$ cat config.mk
export PLATFORM = asap7
export DESIGN_NAME = pipe_perf_monitor
export DESIGN_NICKNAME = d
export VERILOG_FILES = /design/src/rtl/pipe_perf_monitor.sv
export SDC_FILE = /design/constraint.sdc
export NUM_CORES = 1
export LEC_CHECK = 0
export BUFFER_PORTS_ARGS = -buffer_cell BUFx2_ASAP7_75t_R
export CAP_MARGIN = 40
export CELL_PAD_IN_SITES_DETAIL_PLACEMENT = 0
export CELL_PAD_IN_SITES_GLOBAL_PLACEMENT = 2
export CORE_MARGIN = 3
export CORE_UTILIZATION = 38
export CORNER = BC
export DETAILED_ROUTE_END_ITERATION = 8
export PLACE_DENSITY_LB_ADDON = 0.08
export SKIP_LAST_GASP = 1
export SLEW_MARGIN = 30
export SYNTH_ARGS = -nofsm -noshare
export SYNTH_HDL_FRONTEND = slang
export SYNTH_SLANG_ARGS = --single-unit
$ cat constraint.sdc
# times in ps, capacitances in fF
create_clock -name clk_i -period 340 [get_ports clk_i]
set_input_delay 51 -clock clk_i [delete_from_list [all_inputs] [get_ports clk_i]]
set_output_delay 51 -clock clk_i [all_outputs]
set_load 0.5 [all_outputs]
$ cat src/rtl/pipe_perf_monitor.sv
// Pipeline performance monitor: saturating cycle/stall/flush/retire counters
// gated by an IDLE/RUN/DONE run controller, with a registered readout mux.
module pipe_perf_monitor #(
  parameter int CNT_W   = 32,
  parameter int LIMIT_W = 16
) (
  input  logic               clk_i,
  input  logic               rst_i,
  input  logic               start_i,
  input  logic               clr_i,
  input  logic               bubble_i,
  input  logic               jump_i,
  input  logic               branch_i,
  input  logic               flush1_i,
  input  logic               flush2_i,
  input  logic               retire_i,
  input  logic [LIMIT_W-1:0] limit_i,
  input  logic [1:0]         sel_i,
  output logic [CNT_W-1:0]   rdata_o,
  output logic               done_o,
  output logic [3:0]         sat_o,
  output logic [1:0]         state_o
);

  localparam int CMP_W = (CNT_W > LIMIT_W) ? CNT_W : LIMIT_W;
  localparam logic [CNT_W-1:0] CNT_MAX = '1;

  typedef enum logic [1:0] {
    IDLE = 2'd0,
    RUN  = 2'd1,
    DONE = 2'd2
  } state_t;

  state_t state;
  state_t state_nxt;

  // Counter slots follow the readout select: 0 cycle, 1 stall, 2 flush, 3 retired.
  logic [3:0][CNT_W-1:0] cnt;
  logic [3:0]            event_hit;
  logic [3:0]            inc;
  logic [3:0]            sat_hit;
  logic                  count_en;
  logic [CNT_W-1:0]      cycle_new;
  logic                  limit_hit;

  always_comb begin
    count_en  = start_i && (state != DONE);
    event_hit = {retire_i,
                 flush1_i | flush2_i,
                 bubble_i & ~jump_i & ~branch_i,
                 1'b1};
    inc       = '0;
    sat_hit   = '0;
    for (int k = 0; k < 4; k++) begin
      inc[k]     = count_en && event_hit[k] && (cnt[k] != CNT_MAX);
      sat_hit[k] = count_en && event_hit[k] && (cnt[k] == CNT_MAX);
    end
    // The limit is checked against the post-update cycle count, so a lowered
    // limit that is already exceeded ends the run on the next counted edge.
    cycle_new = cnt[0] + CNT_W'(inc[0]);
    limit_hit = (limit_i != '0) && (CMP_W'(cycle_new) >= CMP_W'(limit_i));
  end

  always_comb begin
    state_nxt = state;
    if (clr_i) begin
      state_nxt = IDLE;
    end else if (count_en) begin
      state_nxt = limit_hit ? DONE : RUN;
    end
  end

  always_ff @(posedge clk_i or negedge rst_i) begin
    if (!rst_i) begin
      state   <= IDLE;
      cnt     <= '0;
      sat_o   <= '0;
      rdata_o <= '0;
    end else begin
      state   <= state_nxt;
      rdata_o <= cnt[sel_i];
      if (clr_i) begin
        cnt   <= '0;
        sat_o <= '0;
      end else begin
        for (int k = 0; k < 4; k++) begin
          if (inc[k]) begin
            cnt[k] <= cnt[k] + 1'b1;
          end
        end
        sat_o <= sat_o | sat_hit;
      end
    end
  end

  assign done_o  = (state == DONE);
  assign state_o = state;

endmodule

==> out/metrics.yaml, run 1 <==
status:
  status: "completed"
timing:
  slew_headroom: 0.542
  worst_slack_ps: 6.08
  rsz0062_at_grt: "true"
  finClkSkew_ps: 4.14
  tightestPinTransition_ps: 147
  post-route-period-util: 0.982
  setup_viol: 0
  fmaxAchievable_ghz: 2.99
  slew_viol_final: 0
  final.setup.tns_ps: 0
  holdWs_ps: 6.71
  min_period_ps: 334
  finalHoldViolCount: 0
power_and_ir_drop:
  p_sw_mw: 0.418
  p_comb_frac: 0.125
  p_leak_nw: 94.9
  power.density_mw_per_mm2: 6890
  power.internal_mw: 0.786
  vdd_ir_drop_max_uv: 3070
  power_mw: 1.20
  p_seq_frac: 0.355
  swShare: 0.347
  power.share.clock: 0.520
yosys:
  syn_avg_cell_area_sq_um: 0.136
  synth_area_leaders: "DFFASRHQNx1 (43%), AO21x1 (5.4%), NAND2x1 (4.9%), AND3x1 (4.4%), OR3x1 (4.2%)"
  syn_inst: 1075
  ys_types: 39
  ys.warnings.count: 1
  ys_ff_latch: 166
  ys_seq_area_frac: 0.429
  yosysTopAreaCell: "DFFASRHQNx1"
  syn-cell-area_sq_um: 147
  synth_largest_type_area_fraction: 0.429
floorplanning:
  die_y_um: 25.6
  coreArea_sq_um: 376
  pin_count: 67
  initial_core_util: 0.390
  rows: 71
  die_w_um: 25.6
  dieArea_sq_um: 657
route:
  wire_per_inst_um: 2.36
  avgViaCountPerCell: 7.12
  drtIter0Drc: 349
  wl_m3_mm: 1.72
  dr.pass1.iters: 4
  m4_length_um: 268
  ant_nets: 0
  num_vias: 11004
  wirelength_m2_mm: 1.55
  wl_mm: 3.64
  drc: 0
critical_path:
  cp.arrival_ps: 383
  rr_startpoint: "cnt[29]$_DFFE_PN0P_"
  rr_worst_depth: 11
  startpoint_type: "flop"
  cp_max_fo: 12
  cp.required_ps: 389
  crit_type: "reg -> reg"
  r2r_end: "state_o[0]$_DFFE_PN0P_"
  ff2ff_setup_slack_ps: 6
  cp-end-kind: "flop"
finish:
  fin_nets: 1418
  final_cell_mix: "DFFASRHQNx1 (166), TIEHIx1 (166), INVx1 (127), BUFx3 (114), AO21x1 (91)"
  drive_above_1_share: 0.301
  diodes: 0
  areaGrowthSynthToFinish_pct: 19.2
  utilization: 0.465
  fillerInstances: 2115
placed_design:
  dpl.hpwl_mm: 2.77
  place_ws_ps: -1.21
  globalplace.congestion: 0.581
  place.port_buffers: 66
global_routing:
  grt_pass1_wl_mm: 5.51
  globalRouteOverflowTotal: 0
  grt_pass1_vias: 9852
  grt_max_degree: 48
  grt.total_usage: 0.0666
clock_tree:
  cts_tree: "built"
  clock_latency_ps: 64
  root_buffer: "BUFx4"
  cts.path.max_buffers: 2
  h-tree-depth: 4
  numCtsBuffers: 17
  numClockSinks: 166
  clk_pin_slew_worst_paths_ps: 13
hold_path:
  hold_path_class: "in -> async"
run:
  maxCapViolCount: 0
-- final cells by class --
class	instances	area, sq um	area share
timing repair buffer	186	15.7	0.0901
sequential	166	62.9	0.360
multi-input combinational	725	73.8	0.423
tap	142	4.14	0.0237
tie	166	7.26	0.0416
inverter	128	5.61	0.0321
clock inverter	13	1.62	0.00927
clock buffer	19	3.51	0.0201
-- cells by family (layout without fill, tap and decap cells) --
group | after synthesis | after routing | share of synthesized area
compound gates | 233 | 233 | 0.173
xor+xnor | 40 | 40 | 0.0438
buf+inv | 183 | 346 | 0.0674
flops | 166 | 166 | 0.429
other cells | 1 | 166 | 0.000299
simple gates | 452 | 452 | 0.286
-- timing repair --
| item | 4_1_cts | 5_1_grt |
|---|---|---|
| gates cloned | 0 | 0 |
| pin swaps | 1 | 3 |
| hold buffers | 0 | 1 |
| resized for setup | 0 | 1 |
| endpoints found under the hold margin | 0 | 4 |
| setup buffers | 2 | 3 |
| endpoints found under the setup margin | 4 | 3 |
-- cell usage after synthesis --
library cell	number
OA31x2	1
AO32x1	1
OAI21x1	30
BUFx2	49
BUFx6f	3
AO221x1	5
AOI21x1	12
NAND3x1	1
XNOR2x2	29
AND2x2	43
BUFx3	3
NAND2x1	82
AOI211x1	8
OR5x1	24
OA211x2	51
OA221x2	1
AO21x1	91
AO211x2	1
DFFASRHQNx1	166
AOI22x1	2
TIEHIx1	1
OAI22x1	2
XOR2x2	11
OR3x1	70
OR2x2	32
OA22x2	2
OA21x2	25
NAND2x2	1
AO31x2	1
OR4x2	1
AND5x1	1
OR3x2	2
AND4x1	10
AND3x1	73
AND3x2	1
NOR2x1	66
NOR3x1	10
INVx1	128
OR4x1	35
-- registers in the layout, summed over array words and instances, names as in the netlist --
| name | flops |
|---|---|
| rdata_o | 32 |
| sat_o | 4 |
| cnt | 128 |
| state_o | 2 |
-- how the worst max path moves through the flow --
stage | start | to | cells after the start
after floorplan | cnt[66]$_DFFE_PN0P_ | cnt[94]$_DFFE_PN0P_ | 10
after global placement | cnt[68]$_DFFE_PN0P_ | cnt[94]$_DFFE_PN0P_ | 10
after detailed placement | cnt[68]$_DFFE_PN0P_ | cnt[94]$_DFFE_PN0P_ | 10
after CTS | cnt[29]$_DFFE_PN0P_ | state_o[0]$_DFFE_PN0P_ | 11
after global routing | cnt[29]$_DFFE_PN0P_ | state_o[0]$_DFFE_PN0P_ | 11
final | cnt[29]$_DFFE_PN0P_ | state_o[0]$_DFFE_PN0P_ | 11
-- through the flow --
stage               cell area, sq um  cells
floorplan                        154   1240
global placement                 169   1507
detailed placement               169   1507
CTS                              174   1541
global route                     175   1545
finish                           175   1545
-- critical path, cell delays in order (launching register included) --
cell and delay (ps):
DFFASRHQNx1 43, OR4x1 36, OR5x1 42, OA31x2 26, BUFx6f 17, BUFx3 21, AND3x1 19, NAND2x1 12
XNOR2x2 25, AND5x1 35, AO31x2 20, OA211x2 20
-- metal layers --
layer / vias to the layer above / track usage / share of wire
M1: 4154 / - / -
M2: 6333 / 0.160 / 0.42
M3: 457 / 0.129 / 0.47
M4: 60 / 0.0188 / 0.074
M5: 0 / 0.0166 / 0.028
M6: 0 / 0 / 0
M7: - / 0 / 0
-- power groups by stage --
stage               sequential, mW  clock (mW)  combinational [mW]
floorplan                    0.438           0              0.0955
global placement             0.438           0               0.150
detailed placement           0.438           0               0.151
CTS                          0.427       0.638               0.151
global route                 0.427       0.660               0.161
finish                       0.427       0.626               0.151
No activity file was read; power rests on OpenSTA's default activity.
==> inputs of run 2 (changes only) <==
- CELL_PAD_IN_SITES_GLOBAL_PLACEMENT: 2 -> 1
- CORE_UTILIZATION: 38 -> 51
- CTS_BUF_LIST: unset -> BUFx8_ASAP7_75t_R
- clock period: 340 -> 335 ps (I/O delays scaled with it)
==> run 2 against run 1 <==
Net effect:
- worst hold slack better by 6.3 ps
- setup slack worse by 5.3 ps
- sequential share of layout area is 0.40 points higher
- cell count is 2.0% lower
- via count is 0.15% higher
- sequential power is 1% higher
- wire length is 7.4% lower
- power is 4.0% lower
- clock skew is 1.8 ps higher
- first-iteration DRC count is 17% lower
- die area is 20% lower
- sequential cell count stayed put
==> out/metrics.yaml, run 2 (same netlist as run 1, synthesis figures left out) <==
critical_path:
  startpoint_type: "flop"
  ff2ff_setup_slack_ps: 0.8  # -5 ps
  crit_type: "reg -> reg"
  crit_start: "cnt[66]$_DFFE_PN0P_"
  cp.arrival_ps: 368  # -15 ps
  cp_max_fo: 4  # -8
  cp.required_ps: 369  # -21 ps
  rr_startpoint: "cnt[66]$_DFFE_PN0P_"
  cp-end-kind: "flop"
finish:
  regMostFlops: "cnt"
  final_cell_mix: "DFFASRHQNx1 (166), TIEHIx1 (166), INVx1 (128), BUFx3 (103), AO21x1 (91)"
  fin_nets: 1408  # -0.71%
  top_regs: "cnt (128), rdata_o (32), sat_o (4)"
  multi_input_area_sq_um: 74.2  # +0.45%
  largest_reg_flops: 128  # unchanged
  diodes: 0  # unchanged
  areaGrowthSynthToFinish_pct: 17.9
  regArea_sq_um: 62.9  # unchanged
  drive_above_1_share: 0.299  # -0.00265
  fillerInstances: 1570  # -26%
power_and_ir_drop:
  p_leak_nw: 94.0  # -0.93%
  power.internal_mw: 0.765  # -2.6%
  p_comb_frac: 0.128  # +0.003
  p_seq_frac: 0.375  # +0.020
  vdd_ir_drop_max_uv: 3060  # -0.27%
  power.share.clock: 0.497  # -0.023
  power_mw: 1.16  # -4.0%
  p_sw_mw: 0.390  # -6.6%
  swShare: 0.338  # -0.00958
  power.density_mw_per_mm2: 6690  # -2.9%
global_routing:
  grt.total_usage: 0.0755  # +0.00888
  grt_pass1_vias: 9666  # -1.9%
  grt_pass1_wl_mm: 5.17  # -6.2%
  globalRouteOverflowTotal: 0  # unchanged
  grt_max_degree: 50  # +4.2%
route:
  avgViaCountPerCell: 7.28  # +2.2%
  wl_m3_mm: 1.64  # -4.5%
  wirelength_m2_mm: 1.27  # -18%
  dr.pass1.iters: 5  # +1
  wl_mm: 3.37  # -7.4%
  ant_nets: 0  # unchanged
  num_vias: 11020  # +0.15%
  m4_length_um: 382  # +43%
  wire_per_inst_um: 2.23  # -5.5%
  drtIter0Drc: 290  # -17%
  drc: 0  # unchanged
floorplanning:
  die_w_um: 22.9  # -10%
  dieArea_sq_um: 527  # -20%
  rows: 61  # -14%
  coreArea_sq_um: 278  # -26%
  pin_count: 67  # unchanged
  die_y_um: 22.9  # -10%
  initial_core_util: 0.526  # +0.136
timing:
  worst_slack_ps: 0.782  # -5.30 ps
  slew_headroom: 0.541  # -0.000729
  post-route-period-util: 0.998  # +0.0155
  slew_viol_final: 0  # unchanged
  fmaxAchievable_ghz: 2.99  # about the same
  min_period_ps: 334  # +0.297 ps
  setup_viol: 0  # unchanged
  tightestPinTransition_ps: 147  # +0.233 ps
  rsz0062_at_grt: "true"
  finalHoldViolCount: 0  # unchanged
  finClkSkew_ps: 5.95  # +1.81 ps
run:
  maxCapViolCount: 0  # unchanged
clock_tree:
  cts.path.max_buffers: 2  # unchanged
  numCtsBuffers: 17  # unchanged
  clk_pin_slew_worst_paths_ps: 15  # +2 ps
  h-tree-depth: 4  # unchanged
  cts_tree: "built"
  clock_latency_ps: 52  # -12 ps
  numClockSinks: 166  # unchanged
  holdBufCountCts: 0  # unchanged
  root_buffer: "BUFx8"
placed_design:
  globalplace.congestion: 0.570  # -1.8%
  dpl.hpwl_mm: 2.53  # -8.7%
  place.port_buffers: 66  # unchanged
  place_ws_ps: -6.95  # -5.75 ps
hold_path:
  hold_path_class: "in -> async"
status:
  status: "completed"
run 2: per-stage QoR:
stage               instance area (sq um)  instances   util  hold slack [ps]  TNS [ps]
floorplan                             154       1240      -             33.3      -154
global placement                      167       1474  0.600             39.8     -4.24
detailed placement                    167       1474  0.600             41.0     -7.07
CTS                                   172       1508  0.618             15.6         0
global route                          173       1514  0.620             14.0     -9.41
finish                                173       1514  0.620             13.0         0
run 2: critical path, stage by stage, from the launching register on:
cell and delay, ps:
DFFASRHQNx1 44, OR5x1 40, OR5x1 38, OR3x1 24, OR4x2 33, OR5x1 30, OR3x2 30, OR3x2 28
BUFx6f 14, OR3x1 23, AOI21x1 10
run 2: timing repair:
action / 4_1_cts / 5_1_grt
cloned: 1 / 0
resized for setup: 3 / 4
endpoints found under the setup margin: 3 / 4
setup buffers: 2 / 6
pin swaps: 5 / 18
run 2: path summary, 6_finish.rpt:
check                      cells past startpoint                endpoint
max                                           10     cnt[95]$_DFFE_PN0P_
min                                            1     cnt[28]$_DFFE_PN0P_
max reg2reg                                   10     cnt[95]$_DFFE_PN0P_
min reg2reg                                    1      sat_o[3]$_DFF_PN0_
max in group asynchronous                      2    cnt[100]$_DFFE_PN0P_
min in group clk_i                             3  state_o[1]$_DFFE_PN0P_
run 2: cell type report:
class                      instances  area share
clock buffer                      20      0.0203
clock inverter                    11     0.00515
inverter                         128      0.0325
multi-input combinational        726       0.429
sequential                       166       0.364
tap                              122      0.0206
tie                              166      0.0420
timing repair buffer             175      0.0858
run 2: layer usage:
metal | track usage | share of wire | vias to the layer above
M4 | 0.0269 | 0.11 | 71
M6 | 0 | 0 | 0
M2 | 0.178 | 0.38 | 6135
M7 | 0 | 0 | -
M1 | - | - | 4136
M3 | 0.148 | 0.49 | 678
M5 | 0.0159 | 0.022 | 0
run 2: power groups by stage:
stage,clock [mW],sequential [mW],combinational [mW]
2_1_floorplan,0,0.445,0.0970
3_3_place_gp,0,0.444,0.147
3_5_place_dp,0,0.444,0.147
4_1_cts,0.578,0.433,0.148
5_1_grt,0.601,0.433,0.157
6_report,0.575,0.433,0.148
==> inputs of run 3 (changes only) <==
- BUFFER_PORTS_ARGS: -buffer_cell BUFx2_ASAP7_75t_R -> -buffer_cell BUFx3_ASAP7_75t_R
- CORE_UTILIZATION: 51 -> 46
- clock period: 335 -> 290 ps (I/O delays scaled with it)
==> run 3 against run 2 <==
Net effect:
- the flow now finishes with violations (negative setup slack)
- sequential share of layout area fell by 2.7 points
- setup slack got worse by 41 ps
- global-route usage up 0.086 points
- critical path depth up 1
- first-iteration DRC count shrank 26%
- cell count up 9.5%
- count of clock-buffer cells in the layout is 2 lower
- critical path type unchanged
- power is 17% higher
- maximum frequency grew 1.2%
==> out/metrics.yaml, run 3 (same netlist as run 1, synthesis figures left out) <==
critical_path:
  crit_type: "reg -> reg"
  cp-end-kind: "flop"
  cp_max_fo: 5  # +1
  cp.arrival_ps: 375  # +7 ps
  startpoint_type: "flop"
  cp.required_ps: 334  # -34 ps
power_and_ir_drop:
  vdd_ir_drop_max_uv: 3620  # +18%
  power.density_mw_per_mm2: 7230  # +8.1%
  p_leak_nw: 116  # +23%
finish:
  areaGrowthSynthToFinish_pct: 27.4
  design_area_sq_um: 187  # +8.0%
  final_common_cell: "BUFx3"
  drive_above_1_share: 0.363  # +0.0637
  final_cell_mix: "BUFx3 (292), DFFASRHQNx1 (166), TIEHIx1 (166), INVx1 (128), AO21x1 (90)"
  regMostFlops: "cnt"
  largest_reg_flops: 128  # unchanged
  diodes: 0  # unchanged
  fin_nets: 1543  # +9.6%
  fillerInstances: 1810  # +15%
  top_regs: "cnt (128), rdata_o (32), sat_o (4)"
timing:
  setup_viol: 16  # +16
  rsz0062_at_grt: "true"
  finClkSkew_ps: 3.98  # -1.97 ps
  post-route-period-util: 1.14  # +0.141
  fmaxAchievable_ghz: 3.03  # +1.2%
  min_period_ps: 330  # -3.95 ps
  tightestPinTransition_ps: 154  # +7.46 ps
  slew_viol_final: 0  # unchanged
  slew_headroom: 0.518  # -0.0233
  finalHoldViolCount: 0  # unchanged
  holdWs_ps: 7.67  # -5.30 ps
  worst_slack_ps: -40.3  # -41.1 ps
clock_tree:
  cts.path.max_buffers: 2  # unchanged
  root_buffer: "BUFx8"
  clock_latency_ps: 51  # about the same
  cts_tree: "built"
  numCtsBuffers: 17  # unchanged
  numClockSinks: 166  # unchanged
  clk_pin_slew_worst_paths_ps: 16  # about the same
  h-tree-depth: 4  # unchanged
placed_design:
  placed_area_sq_um: 178  # +6.8%
  globalplace.congestion: 0.574  # +0.61%
  place.port_buffers: 66  # unchanged
  dpl.hpwl_mm: 2.71  # +7.4%
route:
  avgViaCountPerCell: 7.00  # -3.9%
  m4_length_um: 349  # -8.6%
  num_vias: 11598  # +5.2%
  drc: 0  # unchanged
  wl_mm: 3.62  # +7.4%
  wirelength_m2_mm: 1.41  # +11%
  wl_m3_mm: 1.79  # +8.6%
  wire_per_inst_um: 2.18  # -2.0%
  drtIter0Drc: 214  # -26%
  top_layer: "M5"
  dr.pass1.iters: 5  # unchanged
  ant_nets: 0  # unchanged
floorplanning:
  die_w_um: 23.8  # +3.9%
  rows: 65  # +6.6%
  coreArea_sq_um: 313  # +12%
  dieArea_sq_um: 569  # +8.0%
  pin_count: 67  # unchanged
  die_y_um: 23.8  # +3.9%
  initial_core_util: 0.468  # -0.0578
global_routing:
  grt_pass1_wl_mm: 5.53  # +7.0%
  grt.total_usage: 0.0763  # +0.000861
  globalRouteOverflowTotal: 0  # unchanged
  grt_pass1_vias: 10490  # +8.5%
  grt_max_degree: 83  # +66%
run:
  maxCapViolCount: 0  # unchanged
hold_path:
  hold_path_class: "in -> async"
status:
  status: "complete, but fails checks"
  violations: "negative setup slack"
run 3: changes by cell type in the layout (fill, tap and decap cells not counted), sizes merged:
cell / before / now
CKINVDC: 0 / 1
OA31: 2 / 4
BUF: 195 / 326
INV: 139 / 141
run 3: worst max-delay path, cell delays in order (launching register included):
cell and delay, ps:
DFFASRHQNx1 44, OR5x1 37, BUFx3 19, OR2x2 19, OR5x1 38, OA21x2 24
OA21x2 18, OR5x1 35, OR4x1 27, AO21x1 19, AO31x2 17, OA211x2 25
run 3: repair_timing:
item	4_1_cts	5_1_grt
setup buffers	14	10
gates cloned	3	0
hold endpoints to repair	1	0
hold buffers	1	0
pin swaps	35	26
resized for setup	10	5
endpoints found under the setup margin	24	31
run 3: worst paths after layout:
kind,slack [ps],depth (start not counted),to,start
setup / recovery,-40,11,state_o[0]$_DFFE_PN0P_,cnt[2]$_DFFE_PN0P_
max in group asynchronous,188,3,sat_o[1]$_DFF_PN0_,rst_i
setup reg to reg,-40,11,state_o[0]$_DFFE_PN0P_,cnt[2]$_DFFE_PN0P_
min in group clk_i,14,3,state_o[1]$_DFFE_PN0P_,start_i
hold / removal,8,2,cnt[30]$_DFFE_PN0P_,rst_i
hold reg to reg,41,1,sat_o[3]$_DFF_PN0_,sat_o[3]$_DFF_PN0_
run 3: layout make-up:
cell class	instances	area (sq um)	area share
inverter	128	5.61	0.0301
multi-input combinational	728	74.7	0.400
clock inverter	14	1.41	0.00758
sequential	166	62.9	0.337
tie	166	7.26	0.0389
clock buffer	18	3.15	0.0169
tap	130	3.79	0.0203
timing repair buffer	308	27.8	0.149
run 3: layer usage:
layer	GRT usage	vias up
M1	-	4413
M2	0.177	6511
M3	0.154	609
M4	0.0224	65
M5	0.0168	0
M6	0	0
M7	0	-
run 3: power by group:
group | total, mW | internal [mW] | switching [mW] | leakage (nW)
registers | 0.499 | 0.495 | 0.00398 | 16.7
clock network | 0.662 | 0.309 | 0.353 | 3.63
logic | 0.188 | 0.0705 | 0.118 | 95.2
total | 1.35 | 0.875 | 0.475 | 116
run 3: through the flow:
| step | instances | worst slack, ps | setup TNS [ps] | util | total power [mW] |
|---|---|---|---|---|---|
| global placement | 1598 | -42.8 | -363 | 0.571 | 0.694 |
| global route | 1658 | -45.1 | -400 | 0.597 | 1.39 |
| floorplan | 1240 | -79.8 | -632 | - | 0.626 |
| finish | 1658 | -40.3 | -257 | 0.597 | 1.35 |
| detailed placement | 1598 | -47.0 | -416 | 0.571 | 0.695 |
| CTS | 1648 | -35.9 | -232 | 0.593 | 1.35 |
